**src/rtl/cpu_seq_pkg.sv**
```systemverilog
// Shared encodings for the multi-cycle execution sequencer, the ALU and the control decoder.
// Holds the state enum, opcode constants and ALU operation codes.
package cpu_seq_pkg;

  typedef enum logic [2:0] {
    S_IDLE      = 3'd0,
    S_FETCH     = 3'd1,
    S_DECODE    = 3'd2,
    S_EXECUTE   = 3'd3,
    S_WRITEBACK = 3'd4,
    S_HOST      = 3'd5
  } seq_state_e;

  localparam logic [1:0] OP_ADD = 2'b00;
  localparam logic [1:0] OP_AND = 2'b01;
  localparam logic [1:0] OP_OR  = 2'b10;
  localparam logic [1:0] OP_JMP = 2'b11;

  localparam logic [2:0] ALU_NOP = 3'b000;
  localparam logic [2:0] ALU_ADD = 3'b001;
  localparam logic [2:0] ALU_AND = 3'b010;
  localparam logic [2:0] ALU_OR  = 3'b011;

  function automatic logic [2:0] alu_decode(input logic [1:0] op);
    case (op)
      OP_ADD:  alu_decode = ALU_ADD;
      OP_AND:  alu_decode = ALU_AND;
      OP_OR:   alu_decode = ALU_OR;
      default: alu_decode = ALU_NOP;
    endcase
  endfunction

endpackage

```
**src/rtl/cpu_exec_sequencer.sv**
```systemverilog
// Multi-cycle FETCH/DECODE/EXECUTE/WRITEBACK sequencer with run/step control and
// instruction-boundary arbitration of the register-file port between core and host.
module cpu_exec_sequencer
  import cpu_seq_pkg::*;
#(
  parameter int CNT_W    = 16,
  parameter int HOST_MAX = 8
) (
  input  logic             clk,
  input  logic             rst,
  input  logic             run,
  input  logic             step,
  input  logic [1:0]       opcode,
  input  logic             dbg_req,
  input  logic             dbg_we,
  output logic             ir_load,
  output logic             pc_load,
  output logic             pc_jump,
  output logic             rf_we,
  output logic             rf_sel_host,
  output logic             dbg_gnt,
  output logic [2:0]       alu_op,
  output logic             halted,
  output logic [2:0]       state,
  output logic [CNT_W-1:0] instr_count
);

  localparam logic [7:0] HOST_LAST = 8'(HOST_MAX - 1);

  seq_state_e       state_q, state_d;
  logic             step_q, step_d;
  logic [1:0]       op_q, op_d;
  logic             fair_q, fair_d;
  logic [7:0]       host_cnt_q, host_cnt_d;
  logic [CNT_W-1:0] cnt_q, cnt_d;

  always_ff @(posedge clk or posedge rst) begin
    if (rst) begin
      state_q    <= S_IDLE;
      step_q     <= 1'b0;
      op_q       <= OP_ADD;
      fair_q     <= 1'b0;
      host_cnt_q <= 8'd0;
      cnt_q      <= '0;
    end else begin
      state_q    <= state_d;
      step_q     <= step_d;
      op_q       <= op_d;
      fair_q     <= fair_d;
      host_cnt_q <= host_cnt_d;
      cnt_q      <= cnt_d;
    end
  end

  always_comb begin
    state_d     = state_q;
    step_d      = step_q;
    op_d        = op_q;
    fair_d      = fair_q;
    host_cnt_d  = host_cnt_q;
    cnt_d       = cnt_q;
    ir_load     = 1'b0;
    pc_load     = 1'b0;
    pc_jump     = 1'b0;
    rf_we       = 1'b0;
    rf_sel_host = 1'b0;
    dbg_gnt     = 1'b0;
    alu_op      = ALU_NOP;

    case (state_q)
      S_IDLE: begin
        // fair_q keeps a timed-out host from starving the core of at least one instruction
        if (dbg_req && !fair_q) begin
          state_d    = S_HOST;
          host_cnt_d = 8'd0;
        end else if (run) begin
          state_d = S_FETCH;
          step_d  = 1'b0;
        end else if (step) begin
          state_d = S_FETCH;
          step_d  = 1'b1;
        end
      end
      S_FETCH: begin
        ir_load = 1'b1;
        state_d = S_DECODE;
      end
      S_DECODE: begin
        op_d    = opcode;
        state_d = S_EXECUTE;
      end
      S_EXECUTE: begin
        alu_op  = alu_decode(op_q);
        state_d = S_WRITEBACK;
      end
      S_WRITEBACK: begin
        alu_op  = alu_decode(op_q);
        pc_load = 1'b1;
        pc_jump = (op_q == OP_JMP);
        rf_we   = (op_q != OP_JMP);
        cnt_d   = cnt_q + CNT_W'(1);
        fair_d  = 1'b0;
        step_d  = 1'b0;
        if (dbg_req) begin
          state_d    = S_HOST;
          host_cnt_d = 8'd0;
        end else if (step_q || !run) begin
          state_d = S_IDLE;
        end else begin
          state_d = S_FETCH;
        end
      end
      S_HOST: begin
        rf_sel_host = 1'b1;
        dbg_gnt     = 1'b1;
        rf_we       = dbg_we & dbg_req;
        // Timer saturates so a host that outlives run=0 is revoked as soon as run rises
        if (!dbg_req) begin
          state_d    = S_IDLE;
          host_cnt_d = 8'd0;
        end else if (run && host_cnt_q == HOST_LAST) begin
          state_d    = S_IDLE;
          fair_d     = 1'b1;
          host_cnt_d = 8'd0;
        end else if (host_cnt_q != HOST_LAST) begin
          host_cnt_d = host_cnt_q + 8'd1;
        end
      end
      default: state_d = S_IDLE;
    endcase
  end

  assign halted      = (state_q == S_IDLE);
  assign state       = state_q;
  assign instr_count = cnt_q;

endmodule

```
**config.mk**
```make
export PLATFORM = ihp-sg13g2
export DESIGN_NAME = cpu_exec_sequencer
export DESIGN_NICKNAME = d
export VERILOG_FILES = /design/src/rtl/cpu_seq_pkg.sv /design/src/rtl/cpu_exec_sequencer.sv
export SDC_FILE = /design/constraint.sdc
export NUM_CORES = 1
export LEC_CHECK = 0
export ABC_AREA = 1
export ABC_CLOCK_PERIOD_IN_PS = 2810
export BUFFER_PORTS_ARGS = -buffer_cell sg13g2_buf_2
export CAP_MARGIN = 15
export CORE_UTILIZATION = 30
export CTS_BUF_LIST = sg13g2_buf_8
export CTS_CLUSTER_DIAMETER = 60
export DETAILED_ROUTE_END_ITERATION = 7
export GPL_TIMING_DRIVEN = 0
export PLACE_DENSITY = 0.53
export SLEW_MARGIN = 20
export SYNTH_ARGS = -nofsm -noshare
export SYNTH_HDL_FRONTEND = slang
export SYNTH_SLANG_ARGS = --single-unit
export TNS_END_PERCENT = 20
```
**constraint.sdc**
```tcl
create_clock -name clk -period 2.81 [get_ports clk]
set_input_delay 0.562 -clock clk [delete_from_list [all_inputs] [get_ports clk]]
set_output_delay 0.562 -clock clk [all_outputs]
set_load 0.02 [all_outputs]
```
==> results of run 1 <==
-- power by group through the flow --
| stage | combinational (uW) | sequential (uW) | clock (uW) |
|---|---|---|---|
| final | 336 | 760 | 363 |
| after global routing | 379 | 768 | 387 |
| after CTS | 343 | 760 | 368 |
| after global placement | 335 | 764 | 0 |
| after detailed placement | 339 | 766 | 0 |
| after floorplan | 190 | 783 | 0 |
-- flip-flops by register name, indices dropped and copies added, names as in the netlist --
| register | flops |
|---|---|
| fair_q | 1 |
| host_cnt_q | 8 |
| instr_count | 16 |
| op_q | 2 |
| state | 3 |
| step_q | 1 |
-- metal layers --
| metal | GRT usage (%) | up-vias | wire (microns) |
|---|---|---|---|
| Metal1 | - | 675 | - |
| Metal2 | 11.88 | 532 | 2721 |
| Metal3 | 6.812 | 12 | 2308 |
| Metal4 | 0 | 0 | 44 |
| Metal5 | 0 | - | 0 |
-- worst reg2reg max path, delay by kind of cell, from the launching register on --
| family | cells | stage delay [ns] |
|---|---|---|
| buffers and inverters | 2 | 0.24 |
| DFF | 1 | 0.24 |
| muxes | 1 | 0.18 |
| and+or+nand+nor | 4 | 0.77 |
-- cell families (layout without fill, tap and decap cells) --
group                  after synthesis  count (layout)  share of synthesized area, %
AO/OA/AOI/OAI                       26              26                         9.005
XOR/XNOR                            16              16                         8.416
buffers and inverters               23              74                         4.668
flip-flops                          31              31                         55.03
multiplexers                         1               1                        0.6575
other                                1               1                        0.2630
AND/OR/NAND/NOR                     72              72                         21.96
-- cells in the final DEF (no fill, tap or decap), types with 2 or more instances in the layout --
master	synthesis	routed
a22oi_1	2	2
inv_1	21	22
o21ai_1	14	14
buf_2	0	35
a21oi_1	8	8
nor4_1	2	2
dfrbpq_1	31	31
nor2b_1	7	7
nand2_1	30	30
xor2_1	5	5
buf_1	2	8
nand2b_1	2	2
nand3_1	8	8
xnor2_1	11	11
nand2_2	2	2
nor2_1	13	13
buf_8	0	9
-- cells in the mapped netlist, drive strengths merged (2+ instances only) --
| master | count | area share, % |
|---|---|---|
| xor2 | 5 | 2.6 |
| o21ai | 14 | 4.6 |
| nor3 | 2 | 0.92 |
| nor2b | 8 | 2.8 |
| inv | 21 | 4.1 |
| dfrbpq | 31 | 55 |
| a21oi | 8 | 2.6 |
| nand3 | 8 | 2.6 |
| nand2b | 3 | 1.2 |
| xnor2 | 11 | 5.8 |
| nor2 | 14 | 3.8 |
| nand2 | 32 | 8.7 |
| buf | 2 | 0.53 |
| a22oi | 2 | 0.79 |
| nor4 | 2 | 0.79 |
-- path summary, 6_finish.rpt --
check	startpoint	to	slack (ns)	cells after the start
min	instr_count[15]	instr_count[15]	0.28	1
max	state[1]	alu_op[1]	0.93	8
max in group asynchronous	rst	host_cnt_q[2]	1.53	5
min reg2reg	instr_count[15]	instr_count[15]	0.28	1
min in group asynchronous	rst	step_q	0.78	3
max reg2reg	state[2]	host_cnt_q[3]	1.26	7
-- metrics by stage --
step,util [%],cells,hold slack [ns]
floorplan,-,170,0.2674
global placement,34.09,205,0.2731
detailed placement,34.57,211,0.2723
CTS,36.98,221,0.2818
global route,36.98,221,0.3044
finish,36.98,221,0.2783
-- final cells by class --
| class | count | area [sq um] |
|---|---|---|
| Sequential cell | 31 | 1519 |
| Clock buffer | 9 | 212.3 |
| Fill cell | 592 | 5688 |
| Buffer | 2 | 14.52 |
| Multi-Input combinational cell | 115 | 1105 |
| Timing Repair Buffer | 41 | 361.1 |
| Tie cell | 1 | 7.258 |
| Inverter | 21 | 114.3 |
| Clock inverter | 1 | 5.443 |
==> impl_metrics.yaml, run 1 <==
timing:
  grt_setup_unrepaired: "no"
  period_minus_slack_ns: 1.881
  fin_ws_ns: 0.9292
  drv_slew: 0
  finalSetupViolations: 0
  finalHoldViolations: 0
  skew_ns: 0.004458
  max_freq_mhz: 531.7
  final.setup.tns_ns: 0
  worstMarginPinSlew_ns: 0.3117
  drv_fanout: 0
  relSlewSlack_pct: 87.57
  post-route-period-util_pct: 66.93
global_route:
  grt_pass1_wl_mm: 8.337
  overflow: 0
  grt_max_degree: 9
  grt_pass1_vias: 1288
  grt_use_total_pct: 4.505
  antenna_found_initial: 0
yosys:
  ys_seq_area_share_pct: 55.03
  yosysUniqueCellTypes: 27
  synth_area_sq_um: 2760
  synth.avg_cell_area_sq_um: 16.23
  synth_cells: 170
  synthFlopType: "dfrbpq_1"
  synth_nets: 178
  yosysWarningCount: 1
  synth-seq-cells: 31
worst_setup_path:
  arrival_ns: 1.32
  critPathSlowestCell: "dfrbpq_1"
  crit_path_frequent_cell: "a21oi_1"
  max_stage_delay_ns: 0.24
  critPathCaptureType: "primary output"
  start_kind: "register"
  critical_path_class: "register to primary output"
  crit_chain: "nor2_2 -> nand2_2 -> buf_1 -> inv_1 -> a21oi_1 -> nand2b_1 -> a21oi_1 -> buf_2"
  critPathMaxFanout: 8
  path_delay_family: "buffers and inverters"
  path_buf_inv: 3
  crit_required_ns: 2.25
power_and_ir_drop:
  intPower_uw: 1077
  p_seq_share_pct: 52.1
  power_uw: 1459
  leakage_uw: 0.3683
  p_sw_uw: 381.9
  combPwrFrac_pct: 23.1
  p_sw_share_pct: 26.18
  p_clk_share_pct: 24.9
  pwr_density_cell_nw_per_um2: 436.9
  ir_drop_uv: 2584
floorplan:
  die_x_microns: 130.9
  io_pins: 37
  taps: 0
  core-area_sq_um: 9027
  initial_core_util_pct: 30.57
  dieArea_sq_um: 17140
  rows: 25
  dieHeight_microns: 130.9
drt:
  drt_wl_total_mm: 5.073
  drc: 0
  ant_nets: 0
  wl_per_cell_microns: 22.95
  drt-pass1-iter-count: 4
  drt-initial-drc-count: 59
  vias_per_cell: 5.516
  vias: 1219
final_layout:
  insertedDiodeCount: 0
  syn_to_final_growth_pct: 20.97
  drive_gt1_share_pct: 22.62
  layout.nets: 230
  stdcell_area_sq_um: 3339
cts:
  ctsHoldBuffers: 0
  cts.path.max_buffers: 2
  tritoncts: "built"
  cts-root-buf: "buf_8"
  cts.clk_slew.worst_paths_ns: 0.03
  cts_made_buffers: 9
  numClockSinks: 31
  cts_setup_buffers: 0
  h-tree-depth: 3
  post_cts_resized: 0
  clock_latency_ns: 0.17
placed_design:
  dp_slack_ns: 1.093
  gp_congestion: 0.4858
  placed_cell_area_sq_um: 3121
  dp_hpwl_mm: 3.876
  portBuffers: 35
worst_hold_path:
  hold_path.class: "register to register"
flow_run:
  drv_cap: 0
status:
  outcome: "finished, final reports clean"
Power figures use the tool's default switching activity.
==> run 2, diff against run 1 <==
- ABC_AREA: 1 -> 0
- ABC_CLOCK_PERIOD_IN_PS: 2810 -> 1830
- clock period: 2.81 -> 1.83 ns (I/O delays scaled with it)
==> run 2 against run 1 <==
Critical path depth unchanged. Largest power group unchanged. Critical endpoint is now rf_we. Sequential power increased by 54%. Largest cell class unchanged. Register-to-register slack got worse by 0.86 ns. Cell area increased by 10%. Combinational power increased by 110%. Die area increased by 8.1%.
==> impl_metrics.yaml, run 2 <==
yosys:
  synth-seq-cells: 31
  synth_area_sq_um: 3068
  yosys.area.top_type_share_pct: 49.50
  synth_commonest_cells: "dfrbpq_1 (31), xnor2_1 (17), o21ai_1 (11), inv_1 (10), nand2_1 (10)"
  synth_nets: 179
  synthTopCellsByArea: "dfrbpq_1 (49%), xnor2_1 (8.0%), o21ai_1 (3.3%)"
  ys_seq_area_share_pct: 49.50
  synthFlopType: "dfrbpq_1"
  synth_most_common_cell: "dfrbpq_1"
  synth.avg_cell_area_sq_um: 17.94
  yosysUniqueCellTypes: 36
  yosysWarningCount: 1
  synth_cells: 171
  synth_top_cell_by_area: "dfrbpq_1"
timing:
  max_freq_mhz: 601.4
  skew_ns: 0.002366
  relSlewSlack_pct: 88.81
  grt_setup_unrepaired: "no"
  fin_ws_ns: 0.1673
  drv_slew: 0
  final.setup.tns_ns: 0
  period_minus_slack_ns: 1.663
  finalHoldViolations: 0
  post-route-period-util_pct: 90.86
  drv_fanout: 0
  worstMarginPinSlew_ns: 0.2807
  finalSetupViolations: 0
drt:
  wl_metal2_mm: 2.896
  wl_metal4_microns: 30
  drc: 0
  vias: 1313
  wl_metal3_mm: 2.685
  drt_wl_total_mm: 5.612
  vias_per_cell: 5.784
  drt-initial-drc-count: 49
  routed.top_layer: "Metal4"
  drt-pass1-iter-count: 4
  wl_per_cell_microns: 24.72
  ant_nets: 0
cts:
  cts_made_buffers: 9
  h-tree-depth: 3
  cts.clk_slew.worst_paths_ns: 0.02
  cts-root-buf: "buf_8"
  cts_setup_buffers: 0
  clock_latency_ns: 0.17
  ctsHoldBuffers: 0
  cts.path.max_buffers: 2
  tritoncts: "built"
  numClockSinks: 31
status:
  outcome: "finished, final reports clean"
placed_design:
  dp_hpwl_mm: 4.272
  portBuffers: 35
  dp_slack_ns: 0.2706
  gp_congestion: 0.4717
  post-place-cells: 217
final_layout:
  final_common_cell: "buf_2"
  final_cell_mix: "buf_2 (37), dfrbpq_1 (31), xnor2_1 (17)"
  syn_to_final_growth_pct: 20.11
  layout.nets: 236
  drive_gt1_share_pct: 26.43
  largest_reg_flops: 16
  layout.cells.non_filler: 227
  insertedDiodeCount: 0
  fillers: 637
worst_setup_path:
  critical_path_class: "register to primary output"
  start_kind: "register"
  critPathCaptureType: "primary output"
  r2r_slack_ns: 0.40
  critPathMaxFanout: 8
  crit_required_ns: 1.46
  arrival_ns: 1.30
floorplan:
  dieHeight_microns: 136.1
  io_pins: 37
  taps: 0
  dieArea_sq_um: 18530
  initial_core_util_pct: 30.97
  rows: 26
  core-area_sq_um: 9907
  die_x_microns: 136.1
global_route:
  grt_max_degree: 9
  overflow: 0
  grt_pass1_vias: 1470
  antenna_found_initial: 0
  grt_pass1_wl_mm: 9.417
  grt_use_total_pct: 4.715
worst_hold_path:
  hold_path.class: "register to register"
power_and_ir_drop:
  pwr_density_cell_nw_per_um2: 657.1
  leakage_uw: 0.4105
  ir_drop_uv: 4114
flow_run:
  drv_cap: 0
==> run 2: what timing repair did <==
action / CTS / global route
endpoints found under the hold margin: 0 / 0
endpoints found under the setup margin: 0 / 1
gates resized for setup: 0 / 1
==> run 2: stage by stage <==
step	hold slack, ns	power [uW]	cell area [sq um]	utilization, %
3_3_place_gp	0.2683	1850	3386	34.18
3_5_place_dp	0.2731	1884	3466	34.98
6_report	0.2858	2422	3685	37.20
4_1_cts	0.2911	2449	3683	37.18
5_1_grt	0.3003	2544	3685	37.20
2_1_floorplan	0.2819	1651	3068	-
==> run 2: power breakdown <==
| group | internal [uW] | total, uW | switching, uW |
|---|---|---|---|
| combinational | 328 | 692 | 364 |
| clock | 361 | 555 | 194 |
| sequential | 1090 | 1170 | 81.7 |
==> run 2: cell type report <==
| type | count | area, sq um | share of cell area [%] |
|---|---|---|---|
| Tie cell | 1 | 7.258 | 0.1969 |
| Buffer | 10 | 188.7 | 5.121 |
| Inverter | 12 | 72.58 | 1.969 |
| Clock inverter | 1 | 5.443 | 0.1477 |
| Sequential cell | 31 | 1519 | 41.21 |
| Multi-Input combinational cell | 117 | 1281 | 34.76 |
| Timing Repair Buffer | 46 | 399.2 | 10.83 |
| Clock buffer | 9 | 212.3 | 5.761 |
==> run 2: final timing paths <==
check	end	depth (start not counted)	start
worst max register to register	instr_count[15]	8	state[0]
max in group asynchronous	instr_count[15]	4	rst
worst min register to register	instr_count[3]	1	instr_count[3]
worst min-delay path	instr_count[3]	1	instr_count[3]
worst max-delay path	rf_we	8	state[0]
min in group asynchronous	instr_count[9]	3	rst
==> run 2: cells by family (layout without fill, tap and decap cells) <==
logic type | Yosys count | in the layout | share of synthesized area (%)
other | 1 | 1 | 0.2366
and+or+nand+nor | 68 | 68 | 22.12
AOI/OAI and AO/OA | 27 | 27 | 8.750
buffers and inverters | 22 | 78 | 8.516
muxes | 4 | 4 | 2.366
DFF | 31 | 31 | 49.50
xor gates and xnor gates | 18 | 18 | 8.516
==> run 2: critical path, cell delays in order, from the launching register on <==
cell and delay [ns]:
dfrbpq_1 0.22, buf_16 0.10, buf_1 0.18, inv_4 0.05, nor4_2 0.18, buf_2 0.18, a22oi_1 0.09, inv_1 0.04
buf_2 0.09
==> run 2: layer usage <==
layer,vias to the layer above,track usage (%)
Metal5,-,0
Metal2,583,11.07
Metal3,4,8.098
Metal4,0,0
Metal1,726,-
==> run 3, diff against run 2 <==
- ABC_AREA: 0 -> 1
- CORE_MARGIN: default -> 20
==> run 3 against run 2 <==
Final cell count shrank 2.6%. Sequential cell count is the same. Combinational power shrank 26%. Via count shrank 7.2%. Largest cell class unchanged. Sequential share of layout area grew 4.3 points.
==> impl_metrics.yaml, run 3 (synthesized netlist as in run 1, its figures left out) <==
status:
  outcome: "finished, final reports clean"
worst_setup_path:
  arrival_ns: 1.27
  crit_required_ns: 1.46
  r2r_slack_ns: 0.32
  r2r_cells: 7
  max_stage_delay_ns: 0.25
  worstSetupStartpoint: "state[2]"
  crit_chain: "inv_1 -> nor3_1 -> nand2_2 -> o21ai_1 -> buf_2"
  timing.rr.start: "state[2]"
  path_delay_family: "simple AND/OR/NAND/NOR gates"
  start_kind: "register"
  path_buf_inv: 2
  worst-path-stages: 5
  critPathMaxFanout: 8
  crit_path_end: "rf_we"
  r2r-end: "host_cnt_q[3]"
  critPathCaptureType: "primary output"
  critical_path_class: "register to primary output"
  critPathSlowestCell: "nor3_1"
placed_design:
  post-place-cells: 211
  gp_congestion: 0.4699
  dp_hpwl_mm: 3.880
  portBuffers: 35
flow_run:
  drv_cap: 0
power_and_ir_drop:
  ir_drop_uv: 2217
  pwr_density_cell_nw_per_um2: 668.2
  leakage_uw: 0.3478
final_layout:
  syn_to_final_growth_pct: 21.04
  final_common_cell: "buf_2"
  final_cell_mix: "buf_2 (35), dfrbpq_1 (31), nand2_1 (30)"
  largest_reg_flops: 16
  drive_gt1_share_pct: 23.08
  layout.cells.non_filler: 221
  insertedDiodeCount: 0
  layout.nets: 230
drt:
  wl_metal2_mm: 2.644
  drt-pass1-iter-count: 4
  wl_metal4_microns: 28
  vias_per_cell: 5.516
  wl_per_cell_microns: 22.95
  drt_wl_total_mm: 5.073
  ant_nets: 0
  drt-initial-drc-count: 48
  drc: 0
  vias: 1219
  wl_metal3_mm: 2.400
timing:
  worstMarginPinSlew_ns: 0.2821
  drv_fanout: 0
  skew_ns: 0.001673
  finalSetupViolations: 0
  grt_setup_unrepaired: "no"
  max_freq_mhz: 610.2
  post-route-period-util_pct: 89.55
  finalHoldViolations: 0
  period_minus_slack_ns: 1.639
  relSlewSlack_pct: 88.75
  final.setup.tns_ns: 0
  drv_slew: 0
worst_hold_path:
  hold_path.class: "register to register"
  min-delay-start: "instr_count[15]"
floorplan:
  dieArea_sq_um: 18470
  core-area_sq_um: 8666
  taps: 0
  rows: 24
  die_x_microns: 135.9
  io_pins: 37
  dieHeight_microns: 135.9
  initial_core_util_pct: 31.85
global_route:
  grt_max_degree: 9
  antenna_found_initial: 0
  overflow: 0
  grt_pass1_vias: 1277
  grt_use_total_pct: 4.216
  grt_pass1_wl_mm: 8.114
cts:
  ctsHoldBuffers: 0
  tritoncts: "built"
  cts_setup_buffers: 0
  h-tree-depth: 3
  cts.path.max_buffers: 2
  cts.clk_slew.worst_paths_ns: 0.02
  post_cts_resized: 0
  clock_latency_ns: 0.17
  cts-root-buf: "buf_8"
  numClockSinks: 31
  cts_made_buffers: 9
-- run 3: changes by cell type in the layout (fill, tap and decap cells not counted), moves of 6 or more --
cell,before,now
xnor2_1,17,11
nor3_1,8,1
and2_1,9,1
nand2_1,10,30
inv_1,11,21
nand4_1,9,1
nor2_1,3,13
-- run 3: layout make-up --
cell class,instances,area [sq um]
buffer,2,14.52
clock buffer,9,212.3
clock inverter,1,5.443
fill,560,5325
inverter,21,116.1
multi-input combinational,115,1105
sequential,31,1519
tie,1,7.258
timing repair buffer,41,361.1
-- run 3: layer usage --
layer   track usage, %  part of all wire [%]
Metal2           10.33                    52
Metal3           6.932                    47
Metal4               0                  0.55
Metal5               0                     0
-- run 3: worst register-to-register path, stage by stage (launching register included) --
cell	delay, ns
dfrbpq_1	0.24
inv_1	0.10
nor3_1	0.25
nand2_2	0.24
inv_1	0.13
nand3_1	0.13
nand2b_2	0.12
mux2_1	0.18
-- run 3: worst min-delay path by stage --
stage	depth (start not counted)	slack, ns	to
floorplan	2	0.27	host_cnt_q[5]
global placement	1	0.28	instr_count[15]
detailed placement	1	0.28	instr_count[15]
CTS	1	0.29	instr_count[11]
global route	1	0.30	instr_count[7]
finish	1	0.28	instr_count[15]
-- run 3: where the power goes --
part           switching, uW  internal [uW]  total (uW)
logic                    311            201         512
clock network            191            361         552
registers               76.5           1090        1170
-- run 3: stage by stage --
step	total power, uW	hold slack (ns)	util, %	worst slack [ns]	instance area, sq um
after CTS	2255	0.2913	38.53	0.1264	3339
after global placement	1687	0.2773	35.51	0.3398	3077
after global routing	2350	0.3039	38.55	0.05939	3340
final	2232	0.2827	38.55	0.1913	3340
after floorplan	1495	0.2674	-	0.3313	2760
after detailed placement	1695	0.2827	36.01	0.3224	3121
